Note: the PDK is modified. The flow below ran on IHP SG13G2 with a modified .lib file, in which the cells' delays, pin capacitances and power were randomly rescaled. The results are therefore not those of the original IHP SG13G2. The other PDK files (.lef, .gds, wire RC) are unchanged.

$ cat config.mk
export PLATFORM = ihp-sg13g2
export DESIGN_NAME = transfer_responder_flat
export DESIGN_NICKNAME = d
export VERILOG_FILES = /design/src/rtl/transfer_responder_if.sv /design/src/rtl/transfer_responder.sv /design/src/flat_wrapper.sv
export SDC_FILE = /design/constraint.sdc
export NUM_CORES = 1
export LEC_CHECK = 0
export BUFFER_PORTS_ARGS = -buffer_cell sg13g2_buf_2
export CORE_UTILIZATION = 30
export CTS_BUF_LIST = sg13g2_buf_4 sg13g2_buf_8
export DETAILED_ROUTE_END_ITERATION = 10
export LIB_FILES = /design/modified/sg13g2_stdcell_typ_1p20V_25C.lib
export PLACE_DENSITY_LB_ADDON = 0.3
export SYNTH_ARGS = -nofsm -noshare
export SYNTH_HDL_FRONTEND = slang
export SYNTH_SLANG_ARGS = --single-unit
$ cat constraint.sdc
create_clock -name clock -period 5.9 [get_ports clock]
set_clock_uncertainty 0.05 [all_clocks]
set_input_delay 0.59 -clock clock [delete_from_list [all_inputs] [get_ports clock]]
set_output_delay 0.59 -clock clock [all_outputs]
set_load 0.02 [all_outputs]
$ cat src/rtl/transfer_responder_if.sv
// Transfer responder bus interface.
// Carries the control-word handshake, the memory request/acknowledge
// channel and the load/store completion strobes between a requester
// (master) and the transfer responder (slave).
//   controlWord/cwValid/cwReady/address/storeData : control word handshake
//   memRequest/memWrite/memAddress/memWriteData    : memory request side
//   memReadData/memAck                             : memory response side
//   loadData/loadValid/destReg/storeDone/error/busy: completion status
interface transfer_responder_if #(
  parameter int ADDR_W = 64
);
  logic [28:0]       controlWord;
  logic              cwValid;
  logic              cwReady;
  logic [ADDR_W-1:0] address;
  logic [ADDR_W-1:0] storeData;
  logic              memRequest;
  logic              memWrite;
  logic [ADDR_W-1:0] memAddress;
  logic [ADDR_W-1:0] memWriteData;
  logic [ADDR_W-1:0] memReadData;
  logic              memAck;
  logic [ADDR_W-1:0] loadData;
  logic              loadValid;
  logic [4:0]        destReg;
  logic              storeDone;
  logic              error;
  logic              busy;

  modport slave (
    input  controlWord, cwValid, address, storeData, memReadData, memAck,
    output cwReady, memRequest, memWrite, memAddress, memWriteData,
           loadData, loadValid, destReg, storeDone, error, busy
  );

  modport master (
    output controlWord, cwValid, address, storeData, memReadData, memAck,
    input  cwReady, memRequest, memWrite, memAddress, memWriteData,
           loadData, loadValid, destReg, storeDone, error, busy
  );
endinterface

$ cat src/rtl/transfer_responder.sv
// Transfer responder.
// Accepts a decoded control word with its effective address and store
// data, classifies it as LOAD, STORE or NOP, and runs the memory access:
// one request phase (ACCESS) bounded by a wait counter, followed by a
// single-cycle completion (RESP) or error (FAULT) strobe.
//   clock : rising-edge clock
//   reset : asynchronous active-high reset
//   bus   : transfer_responder_if slave modport (handshake, memory, status)
// All outputs are driven from registers.
module transfer_responder #(
  parameter int TIMEOUT = 15,
  parameter int ADDR_W  = 64
) (
  input  logic                 clock,
  input  logic                 reset,
  transfer_responder_if.slave  bus
);

  typedef enum logic [1:0] {
    IDLE   = 2'd0,
    ACCESS = 2'd1,
    RESP   = 2'd2,
    FAULT  = 2'd3
  } state_t;

  localparam logic [3:0] TIMEOUT_C = 4'(TIMEOUT);

  state_t            state_r;
  logic [3:0]        wait_cnt_r;
  logic              is_store_r;
  logic [4:0]        dest_reg_r;
  logic [ADDR_W-1:0] addr_r;
  logic [ADDR_W-1:0] store_data_r;
  logic [ADDR_W-1:0] load_data_r;
  logic              cw_ready_r;
  logic              busy_r;
  logic              mem_request_r;
  logic              mem_write_r;
  logic              load_valid_r;
  logic              store_done_r;
  logic              error_r;

  logic              ramw_s;
  logic              is_load_s;
  logic              is_xfer_s;
  logic              aligned_s;
  logic [3:0]        wait_cnt_next_s;

  // Decode of the incoming control word; only meaningful in IDLE.
  assign ramw_s          = bus.controlWord[5];
  assign is_load_s       = !ramw_s && (bus.controlWord[4:3] == 2'b01) && bus.controlWord[6];
  assign is_xfer_s       = ramw_s || is_load_s;
  assign aligned_s       = (bus.address[2:0] == 3'b000);
  assign wait_cnt_next_s = wait_cnt_r + 4'd1;

  // Transfer FSM with all outputs registered alongside the state.
  always_ff @(posedge clock or posedge reset) begin
    if (reset) begin
      state_r       <= IDLE;
      wait_cnt_r    <= 4'd0;
      is_store_r    <= 1'b0;
      dest_reg_r    <= 5'd0;
      addr_r        <= '0;
      store_data_r  <= '0;
      load_data_r   <= '0;
      cw_ready_r    <= 1'b1;
      busy_r        <= 1'b0;
      mem_request_r <= 1'b0;
      mem_write_r   <= 1'b0;
      load_valid_r  <= 1'b0;
      store_done_r  <= 1'b0;
      error_r       <= 1'b0;
    end else begin
      // Strobes are single-cycle unless re-asserted below.
      load_valid_r <= 1'b0;
      store_done_r <= 1'b0;
      error_r      <= 1'b0;
      case (state_r)
        IDLE: begin
          if (bus.cwValid) begin
            // Every acceptance latches the word, including a NOP.
            is_store_r   <= ramw_s;
            dest_reg_r   <= bus.controlWord[26:22];
            addr_r       <= bus.address;
            store_data_r <= bus.storeData;
            if (is_xfer_s && aligned_s) begin
              state_r       <= ACCESS;
              wait_cnt_r    <= 4'd0;
              mem_request_r <= 1'b1;
              mem_write_r   <= ramw_s;
              cw_ready_r    <= 1'b0;
              busy_r        <= 1'b1;
            end else if (is_xfer_s) begin
              // Misaligned: report immediately, never touch memory.
              state_r    <= FAULT;
              error_r    <= 1'b1;
              cw_ready_r <= 1'b0;
              busy_r     <= 1'b1;
            end else begin
              state_r <= IDLE;
            end
          end else begin
            state_r <= IDLE;
          end
        end
        ACCESS: begin
          // Acknowledge wins over a timeout reached in the same cycle.
          if (bus.memAck) begin
            state_r       <= RESP;
            mem_request_r <= 1'b0;
            mem_write_r   <= 1'b0;
            if (is_store_r) begin
              store_done_r <= 1'b1;
            end else begin
              load_valid_r <= 1'b1;
              load_data_r  <= bus.memReadData;
            end
          end else if (wait_cnt_next_s == TIMEOUT_C) begin
            state_r       <= FAULT;
            wait_cnt_r    <= wait_cnt_next_s;
            mem_request_r <= 1'b0;
            mem_write_r   <= 1'b0;
            error_r       <= 1'b1;
          end else begin
            wait_cnt_r <= wait_cnt_next_s;
          end
        end
        RESP, FAULT: begin
          state_r    <= IDLE;
          cw_ready_r <= 1'b1;
          busy_r     <= 1'b0;
        end
        default: begin
          state_r       <= IDLE;
          wait_cnt_r    <= 4'd0;
          cw_ready_r    <= 1'b1;
          busy_r        <= 1'b0;
          mem_request_r <= 1'b0;
          mem_write_r   <= 1'b0;
        end
      endcase
    end
  end

  assign bus.cwReady      = cw_ready_r;
  assign bus.busy         = busy_r;
  assign bus.memRequest   = mem_request_r;
  assign bus.memWrite     = mem_write_r;
  assign bus.memAddress   = addr_r;
  assign bus.memWriteData = store_data_r;
  assign bus.loadData     = load_data_r;
  assign bus.loadValid    = load_valid_r;
  assign bus.destReg      = dest_reg_r;
  assign bus.storeDone    = store_done_r;
  assign bus.error        = error_r;

endmodule

$ cat src/flat_wrapper.sv
// flat-port wrapper written by rule: the top's interface ports become plain ports
module transfer_responder_flat 
#(
  parameter int TIMEOUT = 15,
  parameter int ADDR_W  = 64
)
  (clock, reset, bus_controlWord, bus_cwValid, bus_address, bus_storeData, bus_memReadData, bus_memAck, bus_cwReady, bus_memRequest, bus_memWrite, bus_memAddress, bus_memWriteData, bus_loadData, bus_loadValid, bus_destReg, bus_storeDone, bus_error, bus_busy);
  transfer_responder_if #(.ADDR_W(ADDR_W)) bus_i ();
  input  logic clock;
  input  logic reset;
  input wire logic [$bits(bus_i.controlWord)-1:0] bus_controlWord;
  input wire logic [$bits(bus_i.cwValid)-1:0] bus_cwValid;
  input wire logic [$bits(bus_i.address)-1:0] bus_address;
  input wire logic [$bits(bus_i.storeData)-1:0] bus_storeData;
  input wire logic [$bits(bus_i.memReadData)-1:0] bus_memReadData;
  input wire logic [$bits(bus_i.memAck)-1:0] bus_memAck;
  output wire logic [$bits(bus_i.cwReady)-1:0] bus_cwReady;
  output wire logic [$bits(bus_i.memRequest)-1:0] bus_memRequest;
  output wire logic [$bits(bus_i.memWrite)-1:0] bus_memWrite;
  output wire logic [$bits(bus_i.memAddress)-1:0] bus_memAddress;
  output wire logic [$bits(bus_i.memWriteData)-1:0] bus_memWriteData;
  output wire logic [$bits(bus_i.loadData)-1:0] bus_loadData;
  output wire logic [$bits(bus_i.loadValid)-1:0] bus_loadValid;
  output wire logic [$bits(bus_i.destReg)-1:0] bus_destReg;
  output wire logic [$bits(bus_i.storeDone)-1:0] bus_storeDone;
  output wire logic [$bits(bus_i.error)-1:0] bus_error;
  output wire logic [$bits(bus_i.busy)-1:0] bus_busy;
  assign bus_i.controlWord = bus_controlWord;
  assign bus_i.cwValid = bus_cwValid;
  assign bus_i.address = bus_address;
  assign bus_i.storeData = bus_storeData;
  assign bus_i.memReadData = bus_memReadData;
  assign bus_i.memAck = bus_memAck;
  assign bus_cwReady = bus_i.cwReady;
  assign bus_memRequest = bus_i.memRequest;
  assign bus_memWrite = bus_i.memWrite;
  assign bus_memAddress = bus_i.memAddress;
  assign bus_memWriteData = bus_i.memWriteData;
  assign bus_loadData = bus_i.loadData;
  assign bus_loadValid = bus_i.loadValid;
  assign bus_destReg = bus_i.destReg;
  assign bus_storeDone = bus_i.storeDone;
  assign bus_error = bus_i.error;
  assign bus_busy = bus_i.busy;
  transfer_responder #(.TIMEOUT(TIMEOUT), .ADDR_W(ADDR_W)) u_core (.clock(clock), .reset(reset), .bus(bus_i));
endmodule
$ cat ihp-sg13g2_excerpts/config.mk
# From ihp-sg13g2/config.mk (excerpt)
# The design's config.mk overrides what is set with ?=.
export DONT_USE_CELLS += \
sg13g2_lgcp_1 \
sg13g2_sighold \
sg13g2_slgcp_1 \
sg13g2_dfrbp_2
export CORE_MARGIN ?= 17.5
export PLACE_DENSITY ?= 0.65
export MIN_ROUTING_LAYER    ?= Metal2
export MAX_ROUTING_LAYER    ?= Metal5
$ cat ihp-sg13g2_excerpts/tech.lef
# From ihp-sg13g2/lef/sg13g2_tech.lef (excerpt)
LAYER Metal2
  TYPE ROUTING ;
  DIRECTION VERTICAL ;
  PITCH 0.48 ;
  WIDTH 0.20 ;
END Metal2
LAYER Metal3
  TYPE ROUTING ;
  DIRECTION HORIZONTAL ;
  PITCH 0.42 ;
  WIDTH 0.20 ;
END Metal3
LAYER Metal4
  TYPE ROUTING ;
  DIRECTION VERTICAL ;
  PITCH 0.48 ;
  WIDTH 0.20 ;
END Metal4
LAYER Metal5
  TYPE ROUTING ;
  DIRECTION HORIZONTAL ;
  PITCH 0.42 ;
  WIDTH 0.20 ;
END Metal5
# From ihp-sg13g2/lef/sg13g2_stdcell.lef (excerpt)
SITE CoreSite
  CLASS CORE ;
  SIZE 0.48 BY 3.78 ;
END CoreSite
$ cat ihp-sg13g2_excerpts/setRC.tcl
# From ihp-sg13g2/setRC.tcl (excerpt)
# kohm/um and pF/um, for estimates until the routed wires are extracted.
set_layer_rc -layer Metal2 -resistance 2.53519E-03 -capacitance 1.69121E-04
set_layer_rc -layer Metal3 -resistance 1.54329E-03 -capacitance 1.82832E-04
set_layer_rc -layer Metal4 -resistance 6.31424E-04 -capacitance 1.66454E-04
set_layer_rc -layer Metal5 -resistance 6.84051E-04 -capacitance 8.57431E-05
set_wire_rc -signal -resistance 2.07259E-03 -capacitance 1.73072E-04
set_wire_rc -clock -resistance 2.48603E-03 -capacitance 1.44812E-04
$ cat ihp-sg13g2_excerpts/modified/cells.lib
/* modified .lib: these are not the original PDK's values */
/* An excerpt, not the whole library; the values are the modified ones that the flow read. Cells:
   for some kinds of gate, the type with the most total area after synthesis (run 1). Some cells of
   the worst setup path after synthesis (run 1) are included. Some of that path's arcs have their
   delay table, with only the index points near the path's slews and loads. Where several tables fit
   an arc's edges, the slowest sets its delay; tables that set no delay on this path are left out.
   Further tables are examples, with their first few index points only. Everything else is left out.
   */
/* /design/modified/sg13g2_stdcell_typ_1p20V_25C.lib (modified) */
library (sg13g2_stdcell_typ_1p20V_25C) {
  delay_model : table_lookup;
  capacitive_load_unit (1,pf);
  leakage_power_unit : "1pW";
  time_unit : "1ns";
  voltage_unit : "1V";
  nom_voltage : 1.2;
  power_lut_template (POWER_7x7ds1) {
    variable_1 : input_transition_time;
    variable_2 : total_output_net_capacitance;
  }
  lu_table_template (TIMING_DELAY_7x7ds1) {
    variable_1 : input_net_transition;
    variable_2 : total_output_net_capacitance;
  }
  power_lut_template (passive_POWER_7x1ds1) {
    variable_1 : input_transition_time;
  }
  cell (sg13g2_a221oi_1) {
    area : 14.5152;
    cell_leakage_power : 129.442;
    pin (Y) {
      direction : "output";
      function : "!((A1*A2)+(B1*B2)+C1)";
      timing () {
        related_pin : "A1";
        timing_sense : negative_unate;
        timing_type : combinational;
        cell_rise (TIMING_DELAY_7x7ds1) {
          index_1 ("0.0186, 0.0966, 0.174");
          index_2 ("0.001, 0.0234, 0.039");
          values ( \
            "0.0758209, 0.218219, 0.315894", \
            "0.0959473, 0.239838, 0.337756", \
            "0.109916, 0.256135, 0.354261" \
          );
        }
      }
    }
    pin (A1) {
      direction : "input";
      capacitance : 0.00275889;
    }
    pin (A2) {
      direction : "input";
      capacitance : 0.0027923;
    }
    pin (B1) {
      direction : "input";
      capacitance : 0.00271981;
    }
    pin (B2) {
      direction : "input";
      capacitance : 0.00280915;
    }
    pin (C1) {
      direction : "input";
      capacitance : 0.00265599;
    }
  }
  cell (sg13g2_and2_1) {
    area : 9.072;
    pin (X) {
      direction : "output";
      function : "(A*B)";
      timing () {
        related_pin : "A";
        timing_sense : positive_unate;
        timing_type : combinational;
        cell_rise (TIMING_DELAY_7x7ds1) {
          index_1 ("0.0186, 0.0966");
          index_2 ("0.001, 0.0234, 0.039");
          values ( \
            "0.0464082, 0.0945574, 0.125149", \
            "0.068941, 0.117772, 0.14831" \
          );
        }
      }
    }
    pin (A) {
      direction : "input";
      capacitance : 0.00272054;
    }
    pin (B) {
      direction : "input";
      capacitance : 0.00271365;
    }
  }
  cell (sg13g2_and4_1) {
    area : 14.5152;
    cell_leakage_power : 80.5118;
    pin (X) {
      direction : "output";
      function : "(A*B*C*D)";
    }
    pin (A) {
      direction : "input";
      capacitance : 0.00253565;
    }
    pin (B) {
      direction : "input";
      capacitance : 0.0026705;
    }
    pin (C) {
      direction : "input";
      capacitance : 0.00266557;
    }
    pin (D) {
      direction : "input";
      capacitance : 0.00267409;
    }
  }
  cell (sg13g2_buf_16) {
    area : 45.36;
    cell_leakage_power : 886.65;
    pin (X) {
      direction : "output";
      function : "A";
      internal_power () {
        related_pin : "A";
        rise_power (POWER_7x7ds1) {
          index_1 ("0.0186, 0.0966");
          index_2 ("0.001, 0.3744, 0.624");
          values ( \
            "0.0769099, 0.0855879, 0.0861664", \
            "0.0757005, 0.0817238, 0.0837228" \
          );
        }
      }
    }
    pin (A) {
      direction : "input";
      capacitance : 0.0218239;
    }
  }
  cell (sg13g2_buf_2) {
    area : 9.072;
    pin (X) {
      direction : "output";
      function : "A";
      timing () {
        related_pin : "A";
        timing_sense : positive_unate;
        timing_type : combinational;
        cell_rise (TIMING_DELAY_7x7ds1) {
          index_1 ("0.0186, 0.0966");
          index_2 ("0.001, 0.0468");
          values ( \
            "0.0470974, 0.10601", \
            "0.0785471, 0.138367" \
          );
        }
      }
    }
    pin (A) {
      direction : "input";
      capacitance : 0.00335265;
    }
  }
  cell (sg13g2_buf_4) {
    area : 14.5152;
    pin (X) {
      direction : "output";
      function : "A";
      timing () {
        related_pin : "A";
        timing_sense : positive_unate;
        timing_type : combinational;
        cell_rise (TIMING_DELAY_7x7ds1) {
          index_1 ("0.0186, 0.0966");
          index_2 ("0.001, 0.0936, 0.156");
          values ( \
            "0.0595247, 0.123036, 0.160015", \
            "0.0945521, 0.159057, 0.195843" \
          );
        }
      }
    }
    pin (A) {
      direction : "input";
      capacitance : 0.00473875;
    }
  }
  cell (sg13g2_buf_8) {
    area : 23.5872;
    pin (X) {
      direction : "output";
      function : "A";
      timing () {
        related_pin : "A";
        timing_sense : positive_unate;
        timing_type : combinational;
        cell_rise (TIMING_DELAY_7x7ds1) {
          index_1 ("0.0186, 0.0966");
          index_2 ("0.001, 0.1872, 0.312");
          values ( \
            "0.0469311, 0.108117, 0.144966", \
            "0.0786899, 0.140864, 0.177587" \
          );
        }
      }
    }
    pin (A) {
      direction : "input";
      capacitance : 0.0109642;
    }
  }
  cell (sg13g2_dfrbpq_1) {
    area : 48.9888;
    cell_leakage_power : 367.572;
    pin (Q) {
      direction : "output";
      function : "IQ";
      timing () {
        related_pin : "CLK";
        timing_sense : non_unate;
        timing_type : rising_edge;
        cell_rise (TIMING_DELAY_7x7ds1) {
          index_1 ("0.0186, 0.0966");
          index_2 ("0.001, 0.0234");
          values ( \
            "0.0890978, 0.126287", \
            "0.110513, 0.14803" \
          );
        }
      }
    }
    pin (CLK) {
      direction : "input";
      capacitance : 0.00299125;
      internal_power () {
        rise_power (passive_POWER_7x1ds1) {
          index_1 ("0.0186, 0.0966, 0.174");
          values ( \
            "0.013919, 0.0134322, 0.0134655" \
          );
        }
      }
    }
    pin (D) {
      direction : "input";
      capacitance : 0.00153319;
    }
    pin (RESET_B) {
      direction : "input";
      capacitance : 0.00549359;
    }
    ff (IQ,IQN) {
      clear : "RESET_B'";
      clocked_on : "CLK";
      next_state : "D";
    }
  }
  cell (sg13g2_inv_1) {
    area : 5.4432;
    cell_leakage_power : 44.7323;
    pin (Y) {
      direction : "output";
      function : "!(A)";
      timing () {
        related_pin : "A";
        timing_sense : negative_unate;
        timing_type : combinational;
        cell_rise (TIMING_DELAY_7x7ds1) {
          index_1 ("0.0186, 0.0966, 0.174");
          index_2 ("0.001, 0.0234, 0.039");
          values ( \
            "0.0213873, 0.0882928, 0.133262", \
            "0.0414267, 0.132474, 0.179236", \
            "0.0514377, 0.167471, 0.219686" \
          );
        }
      }
    }
    pin (A) {
      direction : "input";
      capacitance : 0.0025807;
    }
  }
  cell (sg13g2_mux2_1) {
    area : 18.144;
    cell_leakage_power : 155.194;
    pin (X) {
      direction : "output";
      function : "(!S*A0)+(S*A1)";
      timing () {
        related_pin : "S";
        timing_sense : negative_unate;
        timing_type : combinational;
        when : "(A0 * !A1)";
        cell_fall (TIMING_DELAY_7x7ds1) {
          index_1 ("0.0186, 0.0966");
          index_2 ("0.001, 0.0234");
          values ( \
            "0.0928667, 0.137138", \
            "0.115235, 0.159458" \
          );
        }
      }
      internal_power () {
        related_pin : "S";
        rise_power (POWER_7x7ds1) {
          index_1 ("0.0186, 0.0966");
          index_2 ("0.001, 0.0234, 0.039");
          values ( \
            "0.00971214, 0.0101194, 0.0101488", \
            "0.00961441, 0.010001, 0.0100635" \
          );
        }
      }
    }
    pin (A0) {
      direction : "input";
      capacitance : 0.00308641;
    }
    pin (A1) {
      direction : "input";
      capacitance : 0.00320192;
    }
    pin (S) {
      direction : "input";
      capacitance : 0.00560584;
    }
  }
  cell (sg13g2_nand2_1) {
    area : 7.2576;
    cell_leakage_power : 69.0588;
    pin (Y) {
      direction : "output";
      function : "!(A*B)";
      timing () {
        related_pin : "A";
        timing_sense : negative_unate;
        timing_type : combinational;
        cell_rise (TIMING_DELAY_7x7ds1) {
          index_1 ("0.0186, 0.0966");
          index_2 ("0.001, 0.0234");
          values ( \
            "0.0154482, 0.059065", \
            "0.0297198, 0.0880688" \
          );
        }
      }
    }
    pin (A) {
      direction : "input";
      capacitance : 0.00314566;
    }
    pin (B) {
      direction : "input";
      capacitance : 0.00324615;
    }
  }
  cell (sg13g2_nor2b_1) {
    area : 9.072;
    cell_leakage_power : 61.2213;
    pin (Y) {
      direction : "output";
      function : "!(A+!B_N)";
      timing () {
        related_pin : "A";
        timing_sense : negative_unate;
        timing_type : combinational;
        cell_rise (TIMING_DELAY_7x7ds1) {
          index_1 ("0.0186, 0.0966, 0.174");
          index_2 ("0.001, 0.0234");
          values ( \
            "0.0222529, 0.105895", \
            "0.0367001, 0.128117", \
            "0.0444883, 0.149185" \
          );
        }
      }
    }
    pin (A) {
      direction : "input";
      capacitance : 0.00274807;
    }
    pin (B_N) {
      direction : "input";
      capacitance : 0.00212997;
    }
  }
  cell (sg13g2_o21ai_1) {
    area : 9.072;
    cell_leakage_power : 81.0496;
    pin (Y) {
      direction : "output";
      function : "!((A1+A2)*B1)";
      timing () {
        related_pin : "A1";
        timing_sense : negative_unate;
        timing_type : combinational;
        cell_rise (TIMING_DELAY_7x7ds1) {
          index_1 ("0.0186, 0.0966, 0.174");
          index_2 ("0.001, 0.0234, 0.039");
          values ( \
            "0.0661731, 0.221391, 0.327674", \
            "0.0943948, 0.253472, 0.360035", \
            "0.112745, 0.280927, 0.387881" \
          );
        }
      }
    }
    pin (A1) {
      direction : "input";
      capacitance : 0.00316926;
    }
    pin (A2) {
      direction : "input";
      capacitance : 0.00314016;
    }
    pin (B1) {
      direction : "input";
      capacitance : 0.00301705;
    }
  }
  cell (sg13g2_or2_1) {
    area : 9.072;
    cell_leakage_power : 85.0223;
    pin (X) {
      direction : "output";
      function : "(A+B)";
      timing () {
        related_pin : "A";
        timing_sense : positive_unate;
        timing_type : combinational;
        cell_rise (TIMING_DELAY_7x7ds1) {
          index_1 ("0.0186, 0.0966, 0.174");
          index_2 ("0.001, 0.0234, 0.039");
          values ( \
            "0.043966, 0.095426, 0.129304", \
            "0.0729537, 0.124822, 0.158741", \
            "0.0916477, 0.144194, 0.178081" \
          );
        }
      }
    }
    pin (A) {
      direction : "input";
      capacitance : 0.00214781;
    }
    pin (B) {
      direction : "input";
      capacitance : 0.00199849;
    }
  }
}
Results with the modified .lib:
[The excerpt's cells in the synthesized netlist (run 1)]
Instances and area
  dfrbpq_1: number 211, area of all instances 10336.6 µm²
  mux2_1: number 193, area of all instances 3501.8 µm²
  buf_16: number 6, area of all instances 272.2 µm²
  buf_8: number 10, area of all instances 235.9 µm²
  buf_4: number 7, area of all instances 101.6 µm²
  o21ai_1: number 10, area of all instances 90.7 µm²
  nand2_1: number 8, area of all instances 58.1 µm²
  nor2b_1: number 4, area of all instances 36.3 µm²
  and4_1: number 2, area of all instances 29.0 µm²
  inv_1: number 5, area of all instances 27.2 µm²
  buf_2: number 2, area of all instances 18.1 µm²
  or2_1: number 2, area of all instances 18.1 µm²
  a221oi_1: number 1, area of all instances 14.5 µm²
  and2_1: number 1, area of all instances 9.1 µm²
  other types (12): number 22, area of all instances 288.5 µm²
  all cells: number 484, area of all instances 15037.7 µm²

[Cell delays on the worst setup path before layout (run 1)]
No wires, ideal clock.
Launch
  kind: input to register
  arrival at the input port: 0.5900 ns
Arc by arc
  and2_1: pins A to X, edge in and out rise to rise, input transition 0.0000 ns, output load 0.0034 pF, arc delay 0.0462 ns, arrival at the output 0.6362 ns
  buf_2: pins A to X, edge in and out rise to rise, input transition 0.0198 ns, output load 0.0223 pF, arc delay 0.0750 ns, arrival at the output 0.7112 ns
  buf_8: pins A to X, edge in and out rise to rise, input transition 0.0474 ns, output load 0.0596 pF, arc delay 0.0780 ns, arrival at the output 0.7892 ns
  buf_4: pins A to X, edge in and out rise to rise, input transition 0.0368 ns, output load 0.0566 pF, arc delay 0.1059 ns, arrival at the output 0.8951 ns
  mux2_1: pins S to X, edge in and out rise to fall, input transition 0.0607 ns, output load 0.0015 pF, arc delay 0.1060 ns, arrival at the output 1.0011 ns
At the end point
  arrival: 1.0011 ns
  required time: 5.7827 ns
  path slack: 4.7815 ns

Results with the modified .lib:
==> metrics, run 1 <==
largest net degree at the start of global routing=9; CTS root buf=buf_8; n_taps=0; Starting DRT DRC Count=147; die width=259 um; post-CTS setup buffers=0; Worst Path Max Fanout=8; fin crit period=between 1.5 and 2 ns; Vert. Die Dim=between 200 and 300 um; H-tree levels=2; number of global-route vias before repair=around 6200; fin cells=roughly 960; portion of netlist area occupied by mux cells=24.0%; HP Class=reg2reg; Netlist cell types=26; # DRC=0; Hold Buf Count CTS=0; Routed Antenna Nets=0; xor/xnor share of the synthesized area=0%; antenna fix cells=0; Vias/cell=5.46; area share of the largest cell type after synthesis=just under 70%; Lkg Pwr=around 1.9 uW; Gate Count Post-Synth=slightly below 500; Metal4 WL=around 38 um; run status=finished clean; Post-Syn Area per Cell=about 31 um^2; most used cell, CP=buf_1; setup TNS=0 ns; synth cell count leaders=211 x dfrbpq_1, 193 x mux2_1, 10 x buf_8, 10 x o21ai_1, 8 x nand2_1; I/O pin total=~430; fraction of layout cells with a size suffix above 1=between 40% and 50%; worst hold stages=1; final worst path period share=30.8%; drt pass-1 iters=4; clk slew on worst S/H paths=0.03 ns; initial antenna violation count=0; post-synthesis simple-gate area fraction=about 2.1%; final hold vios=0; I/O Buffers=408; synthesized cell area=approximately 0.015 mm^2; Fillers=roughly 3000; R2R Setup Slk=between 4 and 5 ns; crit path DAT=~1.9 ns; synthesis-to-finish area growth=28.8%; Worst-Skew Late Latency=0.23 ns; vias after detailed routing=5259; nets=about 1200; max-cap violations=0; Max Fclk=around 550 MHz; Design Area, Final=roughly 0.019 mm^2; Worst path max stage delay=roughly 0.22 ns; Rel. slew slack=about nine tenths; Final WS setup=4.08 ns; crit end category=async pin; Detail Placement HPWL=28.9 mm; Clock Path Buffers=3; core area=~0.049 mm^2; CTS tree=built; clock sinks=211; placed cell areas=0.0186 mm^2; reg-to-reg startpoint=u_core.state_r[1]$_DFFE_PP0P_; PwrDens=slightly below 300 mW/mm^2; Inserted Clock Buffers=32; Crit path required time=about 6 ns; largest family of logic cells by synthesized area=multiplexers; crit start category=primary input; pre-CTS setup slack=3.81 ns; final setup vio count=0; hold slack=between 0.1 and 0.15 ns; most frequent cell after synthesis=dfrbpq_1; Slowest-stage cell, CP=buf_1; Yosys reg bits=211; RR Endpoint=u_core.bus.memAddress[15]$_DFFE_PP0P_; first-pass GRT wire length=between 40 and 50 mm; Core Rows=slightly below 60; Main synth FF type=dfrbpq_1; RSZ-0062 raised after global routing=no; total wire length=around 35 mm; WL Metal2=between 15 and 20 mm; final slew viol count=0; Compound-Gate Fraction of Synth Area=0.845%; Mapped Nets=about 710; Synth area leader=dfrbpq_1; HP Start=u_core.is_store_r$_DFFE_PP0P_; critical path class=in2async; end of the worst hold path=u_core.bus.storeDone$_DFF_PP0_; global route overflow=0; pins over their fanout limit=0; Starting Density=30.7%; wire per inst=about 36 um; GP Congestion=between 0.6 and 0.7; Worst Max-Slew Pin Slew=roughly 0.22 ns; cells along the critical path=buf_2 -> inv_1 -> buf_1 -> buf_1 -> buf_1 -> buf_1 -> buf_1 -> buf_1; CTS resizes=0; Synth area leaders=dfrbpq_1 69%, mux2_1 23%, buf_16 1.8%; reg2reg path depth=6; VDD IR max=3.20 mV; Metal3 WL post-DR=18.1 mm; die area=0.0670 mm^2; Yosys warnings=1; Seq/Total Area, Yosys=between 60 and 70%; gr usage total=6.47%; placed cells=between 900 and 1000
[layer usage]
metal / global-route usage [%] / up-vias / share of wire (%)
Metal3: 12.3 / 12 / 52
Metal2: 13.6 / 2391 / 48
Metal4: 0 / 0 / 0.11
Metal5: 0 / - / 0
Metal1: - / 2856 / -
[through the flow]
stage,utilization [%],power [uW]
3_3_place_gp,37.9,4920
5_1_grt,39.6,5900
4_1_cts,39.6,5740
2_1_floorplan,-,4360
6_report,39.6,5700
3_5_place_dp,37.9,4920
[critical path: cells and delay by family]
family | cells | cell delay [ns]
buffers and inverters | 8 | 1.31
[kinds of logic after synthesis]
logic type,Yosys count
DFF,211
muxes,198
and+or+nand+nor,32
buffers and inverters,30
AOI/OAI and AO/OA,13
[registers in the layout (all words and copies together), names as in the netlist, 2 cells and up]
name	count
u_core.bus.loadData	64
u_core.bus.memAddress	64
u_core.bus.memWriteData	64
u_core.bus.destReg	5
u_core.wait_cnt_r	4
u_core.state_r	2
[how the worst max path moves through the flow]
| stage | from | to | slack (ns) | cells after the start |
|---|---|---|---|---|
| global placement | reset | u_core.bus.memAddress[18]$_DFFE_PP0P_ | 3.84 | 8 |
| global route | reset | u_core.bus.memAddress[18]$_DFFE_PP0P_ | 3.97 | 8 |
| floorplan | reset | u_core.bus.busy$_DFFE_PP0P_ | 1.42 | 1 |
| finish | reset | u_core.bus.memWriteData[49]$_DFFE_PP0P_ | 4.08 | 8 |
| detailed placement | reset | u_core.bus.memAddress[18]$_DFFE_PP0P_ | 3.81 | 8 |
| CTS | reset | u_core.bus.memAddress[18]$_DFFE_PP0P_ | 4.05 | 8 |
[final cells by class]
cell class / count / area [um^2] / area share (%)
timing repair buffer: 471 / 4160 / 21.5
clock inverter: 1 / 18.1 / 0.0937
multi-input combinational: 243 / 4050 / 20.9
sequential: 211 / 10300 / 53.4
clock buffer: 33 / 778 / 4.02
inverter: 5 / 27.2 / 0.141
[where the power goes]
group          internal, uW  total [uW]  switching [uW]
clock                   438         819             379
combinational           662        1320             654
sequential             3360        3560             203
[layout by cell type (no fill, tap or decap), types with 2 or more instances in the layout]
cell / netlist / routed
nand2b_1: 2 / 2
mux2_2: 5 / 5
dfrbpq_1: 211 / 211
o21ai_1: 10 / 10
mux2_1: 193 / 193
and4_1: 2 / 2
buf_2: 2 / 408
or2_1: 2 / 2
nand3b_1: 3 / 3
nor2b_1: 4 / 4
nand4_1: 2 / 2
and3_1: 2 / 2
nor2_2: 2 / 2
buf_8: 10 / 33
buf_1: 0 / 63
inv_1: 5 / 5
nand2_1: 8 / 8
Note: power is estimated with default switching activity, not from simulation.
==> inputs of run 2 (changes only) <==
Clock period 5.9 ns to 1.5 ns, I/O delays scaled along.
Results with the modified .lib:
==> metrics, run 2 (synthesis gave the netlist of run 1 again) <==
RSZ-0062 raised after global routing=no; setup TNS=0 ns (unchanged); R2R Setup Slk=0.49 ns (-4.18 ns); total wire length=39.9 mm (+15%); nets=1402 (+18%); CTS root buf=buf_8; Max Fclk=between 900 and 1000 MHz; synthesis-to-finish area growth=52.1%; H-tree levels=2 (unchanged); vias after detailed routing=6255 (+19%); Starting Density=30.7% (unchanged); GP Congestion=0.603 (-4.3%); I/O pin total=429 (unchanged); Metal3 WL post-DR=19.1 mm (+5.5%); drt pass-1 iters=4 (unchanged); Metal4 WL=404 um (+960%); commonest non-fill, non-tap cell in the layout=buf_2; critical path class=in2reg; uppermost layer routed=Metal4; Inserted Clock Buffers=32 (unchanged); CTS tree=built; die area=0.0670 mm^2 (unchanged); Vias/cell=5.31 (-2.6%); final core utilization=46.7% (+7.2 points); first-pass GRT wire length=57.3 mm (+18%); end of the worst hold path=u_core.bus.memWrite$_DFFE_PP0P_; die width=259 um (unchanged); I/O Buffers=408 (unchanged); worst hold stages=4 (+3); n_taps=0 (unchanged); HP Start=bus_cwValid; max-cap violations=0 (unchanged); Crit path required time=1.62 ns (-4.36 ns); # DRC=0 (unchanged); antenna fix cells=0 (unchanged); placed cell areas=0.0188 mm^2 (+1.4%); core area=0.0489 mm^2 (unchanged); Worst Path Max Fanout=8 (unchanged); initial antenna violation count=0 (unchanged); global route overflow=0 (unchanged); Clock Path Buffers=3 (unchanged); Worst Max-Slew Pin Slew=0.256 ns (+0.0340 ns); final hold vios=0 (unchanged); gr usage total=7.52% (+1.1 points); final worst path period share=72.3%; Rel. slew slack=89.8% (-1.4 points); Detail Placement HPWL=29.1 mm (+0.83%); crit start category=primary input; WL Metal2=20.4 mm (+22%); VDD IR max=7.56 mV (+140%); top library cells by usage in the layout, fill and taps aside=419 x buf_2, 211 x dfrbpq_1, 199 x dlygate4sd3_1; crit path DAT=1.20 ns (-0.70 ns); pins over their fanout limit=0 (unchanged); clk slew on worst S/H paths=0.03 ns (about the same); reg-to-reg startpoint=u_core.state_r[0]$_DFFE_PP0P_; largest net degree at the start of global routing=9 (unchanged); HP Class=in2reg; wire per inst=33.9 um (-6.1%); Worst-Skew Late Latency=0.24 ns (about the same); RR Endpoint=u_core.bus.loadData[9]$_DFFE_PP0P_; Vert. Die Dim=259 um (unchanged); Starting DRT DRC Count=166 (+13%); run status=finished clean; final setup vio count=0 (unchanged); fin crit period=approximately 1.1 ns; Lkg Pwr=1.71 uW (-8.1%); reg2reg path depth=6 (unchanged); Core Rows=58 (unchanged); CTS resizes=0 (unchanged); crit end category=register; Routed Antenna Nets=0 (unchanged); PwrDens=1010 mW/mm^2 (+240%); fraction of layout cells with a size suffix above 1=40.3% (-6.5 points); final slew viol count=0 (unchanged); Design Area, Final=0.0229 mm^2 (+18%); number of global-route vias before repair=7313 (+18%); clock sinks=211 (unchanged)
[run 2: final cells by class]
cell class | instances | area (um^2)
Clock buffer | 33 | 778
Clock inverter | 1 | 18.1
Fill cell | 2610 | 26100
Inverter | 5 | 32.7
Multi-Input combinational cell | 243 | 4050
Sequential cell | 211 | 10300
Timing Repair Buffer | 684 | 7660
[run 2: where the power goes]
| part | internal (uW) | switching, uW |
|---|---|---|
| logic | 2970 | 2740 |
| clock network | 1720 | 1520 |
| registers | 13200 | 833 |
[run 2: how the worst max path moves through the flow]
| stage | from | end | slack, ns | cells after the start |
|---|---|---|---|---|
| floorplan | reset | u_core.bus.busy$_DFFE_PP0P_ | 0.22 | 1 |
| global placement | bus_cwValid | u_core.bus.memWriteData[61]$_DFFE_PP0P_ | 0.43 | 5 |
| detailed placement | bus_cwValid | u_core.bus.memWriteData[61]$_DFFE_PP0P_ | 0.42 | 5 |
| CTS | u_core.state_r[1]$_DFFE_PP0P_ | u_core.bus.memWriteData[61]$_DFFE_PP0P_ | 0.45 | 5 |
| global route | u_core.state_r[1]$_DFFE_PP0P_ | u_core.bus.memWriteData[61]$_DFFE_PP0P_ | 0.39 | 5 |
| finish | bus_memAck | u_core.bus.loadData[9]$_DFFE_PP0P_ | 0.42 | 7 |
[run 2: metal layers]
layer / track usage, % / up-vias
Metal5: 0 / -
Metal2: 17.5 / 2931
Metal3: 13.0 / 51
Metal1: - / 3273
Metal4: 0 / 0
[run 2: critical path: stages]
cell and delay [ns]:
dlygate4sd3_1 0.31, buf_2 0.10, nand2_2 0.04, nor2_2 0.11
buf_4 0.15, buf_1 0.20, mux2_1 0.14
[run 2: repair_timing]
action,4_1_cts,5_1_grt
setup endpoints to repair,0,0
hold buffers,196,3
hold endpoints to repair,198,3
setup buffers,0,0
[run 2: metrics by stage]
| step | worst slack (ns) | instances | power [uW] | hold WS (ns) |
|---|---|---|---|---|
| 2_1_floorplan | 0.223 | 484 | 17000 | 0.117 |
| 3_5_place_dp | 0.424 | 944 | 19400 | 0.127 |
| 6_report | 0.415 | 1177 | 23000 | 0.0582 |
| 3_3_place_gp | 0.428 | 944 | 19400 | 0.125 |
| 5_1_grt | 0.386 | 1177 | 23800 | 0.0554 |
| 4_1_cts | 0.447 | 1174 | 23000 | -0.00906 |
==> inputs of run 3 (changes only) <==
Clock period 1.5 ns to 1 ns, I/O delays scaled along.
Results with the modified .lib:
==> metrics, run 3 (synthesis gave the netlist of run 1 again) <==
Crit path required time=1.12 ns (-0.50 ns); Starting Density=30.7% (unchanged); final setup vio count=0 (unchanged); die width=259 um (unchanged); n_taps=0 (unchanged); core area=0.0489 mm^2 (unchanged); Rel. slew slack=91.7% (+1.9 points); global route overflow=0 (unchanged); CTS resizes=0 (unchanged); number of global-route vias before repair=7061 (-3.4%); Final WS setup=0.120 ns (-0.296 ns); Detail Placement HPWL=29.4 mm (+1.1%); initial antenna violation count=0 (unchanged); VDD IR max=13.5 mV (+78%); antenna fix cells=0 (unchanged); HP Class=in2reg; Vert. Die Dim=259 um (unchanged); pins over their fanout limit=0 (unchanged); nets=1407 (+0.36%); # DRC=0 (unchanged); CTS tree=built; Vias/cell=5.37 (+0.96%); gr usage total=7.45% (-0.073 points); Max Fclk=1140 MHz; top library cells by usage in the layout, fill and taps aside=430 x buf_2, 211 x dfrbpq_1, 201 x dlygate4sd3_1; RR Endpoint=u_core.bus.loadData[59]$_DFFE_PP0P_; largest net degree at the start of global routing=9 (unchanged); Crit. Startpoint=bus_memAck; max-cap violations=0 (unchanged); die area=0.0670 mm^2 (unchanged); Routed Antenna Nets=0 (unchanged); pre-CTS setup slack=0.183 ns (-0.240 ns); Inserted Clock Buffers=32 (unchanged); I/O pin total=429 (unchanged); CP endpoint=u_core.bus.loadData[59]$_DFFE_PP0P_; total wire length=39.9 mm (+0.12%); wire per inst=33.8 um (-0.39%); GP Congestion=0.595 (-1.3%); worst hold stages=4 (unchanged); Starting DRT DRC Count=205 (+23%); reg2reg path depth=7 (+1); final hold vios=0 (unchanged); PwrDens=1500 mW/mm^2 (+49%); setup TNS=0 ns (unchanged); Fillers=2631 (+0.80%); critical path class=in2reg; Worst Max-Slew Pin Slew=0.208 ns (-0.0483 ns); vias after detailed routing=6347 (+1.5%); final worst path period share=88.0%; crit end category=register; RSZ-0062 raised after global routing=no; final core utilization=47.1% (+0.34 points); Worst-Skew Late Latency=0.23 ns (about the same); first-pass GRT wire length=56.2 mm (-1.8%); synthesis-to-finish area growth=53.2%; crit start category=primary input; final slew viol count=0 (unchanged); Clock Path Buffers=3 (unchanged); drt pass-1 iters=4 (unchanged); fin crit period=roughly 0.9 ns; I/O Buffers=408 (unchanged); clk slew on worst S/H paths=0.03 ns (about the same); Core Rows=58 (unchanged); Worst Path Max Fanout=8 (unchanged); Lkg Pwr=1.70 uW (-0.77%); run status=finished clean; R2R Setup Slk=0.20 ns (-0.29 ns); CTS root buf=buf_8; crit path DAT=1.00 ns (-0.20 ns); commonest non-fill, non-tap cell in the layout=buf_2; reg-to-reg startpoint=u_core.state_r[0]$_DFFE_PP0P_; H-tree levels=2 (unchanged); fraction of layout cells with a size suffix above 1=41.3% (+1.1 points); clock sinks=211 (unchanged)
## run 3: worst min-delay path by stage
stage	start	to
CTS	bus_controlWord[5]	u_core.is_store_r$_DFFE_PP0P_
detailed placement	u_core.bus.memWriteData[26]$_DFFE_PP0P_	u_core.bus.memWriteData[26]$_DFFE_PP0P_
finish	bus_controlWord[6]	u_core.bus.memWrite$_DFFE_PP0P_
global placement	u_core.bus.memWriteData[47]$_DFFE_PP0P_	u_core.bus.memWriteData[47]$_DFFE_PP0P_
global route	bus_controlWord[6]	u_core.bus.memWrite$_DFFE_PP0P_
floorplan	bus_memAck	u_core.bus.storeDone$_DFF_PP0_
## run 3: what timing repair did
item / in CTS / in global routing
hold endpoints to repair: 203 / 5
endpoints found under the setup margin: 0 / 0
hold buffers: 197 / 4
setup buffers: 0 / 0
## run 3: final cells by class
type / count / area [um^2] / area share, %
Clock buffer: 34 / 802 / 3.48
Clock inverter: 1 / 5.44 / 0.0236
Inverter: 5 / 39.9 / 0.173
Multi-Input combinational cell: 243 / 4050 / 17.6
Sequential cell: 211 / 10300 / 44.9
Timing Repair Buffer: 689 / 7810 / 33.9
## run 3: metal layers
metal	part of all wire [%]	global-route usage [%]	vias to the layer above	wire (um)
Metal1	-	-	3286	-
Metal2	56	18.8	2992	22300
Metal3	43	11.6	69	17100
Metal4	1.3	0.110	0	512
Metal5	0	0	-	0
## run 3: where the power goes
group | internal [uW] | switching (uW) | total (uW)
Clock | 2640 | 2240 | 4880
Sequential | 19800 | 1240 | 21100
Combinational | 4500 | 4070 | 8570
Total | 27000 | 7560 | 34500
## run 3: critical path, stage by stage
cell and delay, ns:
dlygate4sd3_1 0.31, buf_2 0.10, nand2_2 0.03, nor2_2 0.04, buf_8 0.08, buf_8 0.07, buf_2 0.12, mux2_2 0.13
## run 3: per-stage QoR
stage	cells	cell area (um^2)	total power (uW)	hold WS, ns
2_1_floorplan	484	15100	25500	0.108
3_3_place_gp	947	19000	29200	0.133
3_5_place_dp	947	19000	29200	0.133
4_1_cts	1179	23000	34600	-0.0506
5_1_grt	1183	23000	35700	0.0188
6_report	1183	23000	34500	0.0306
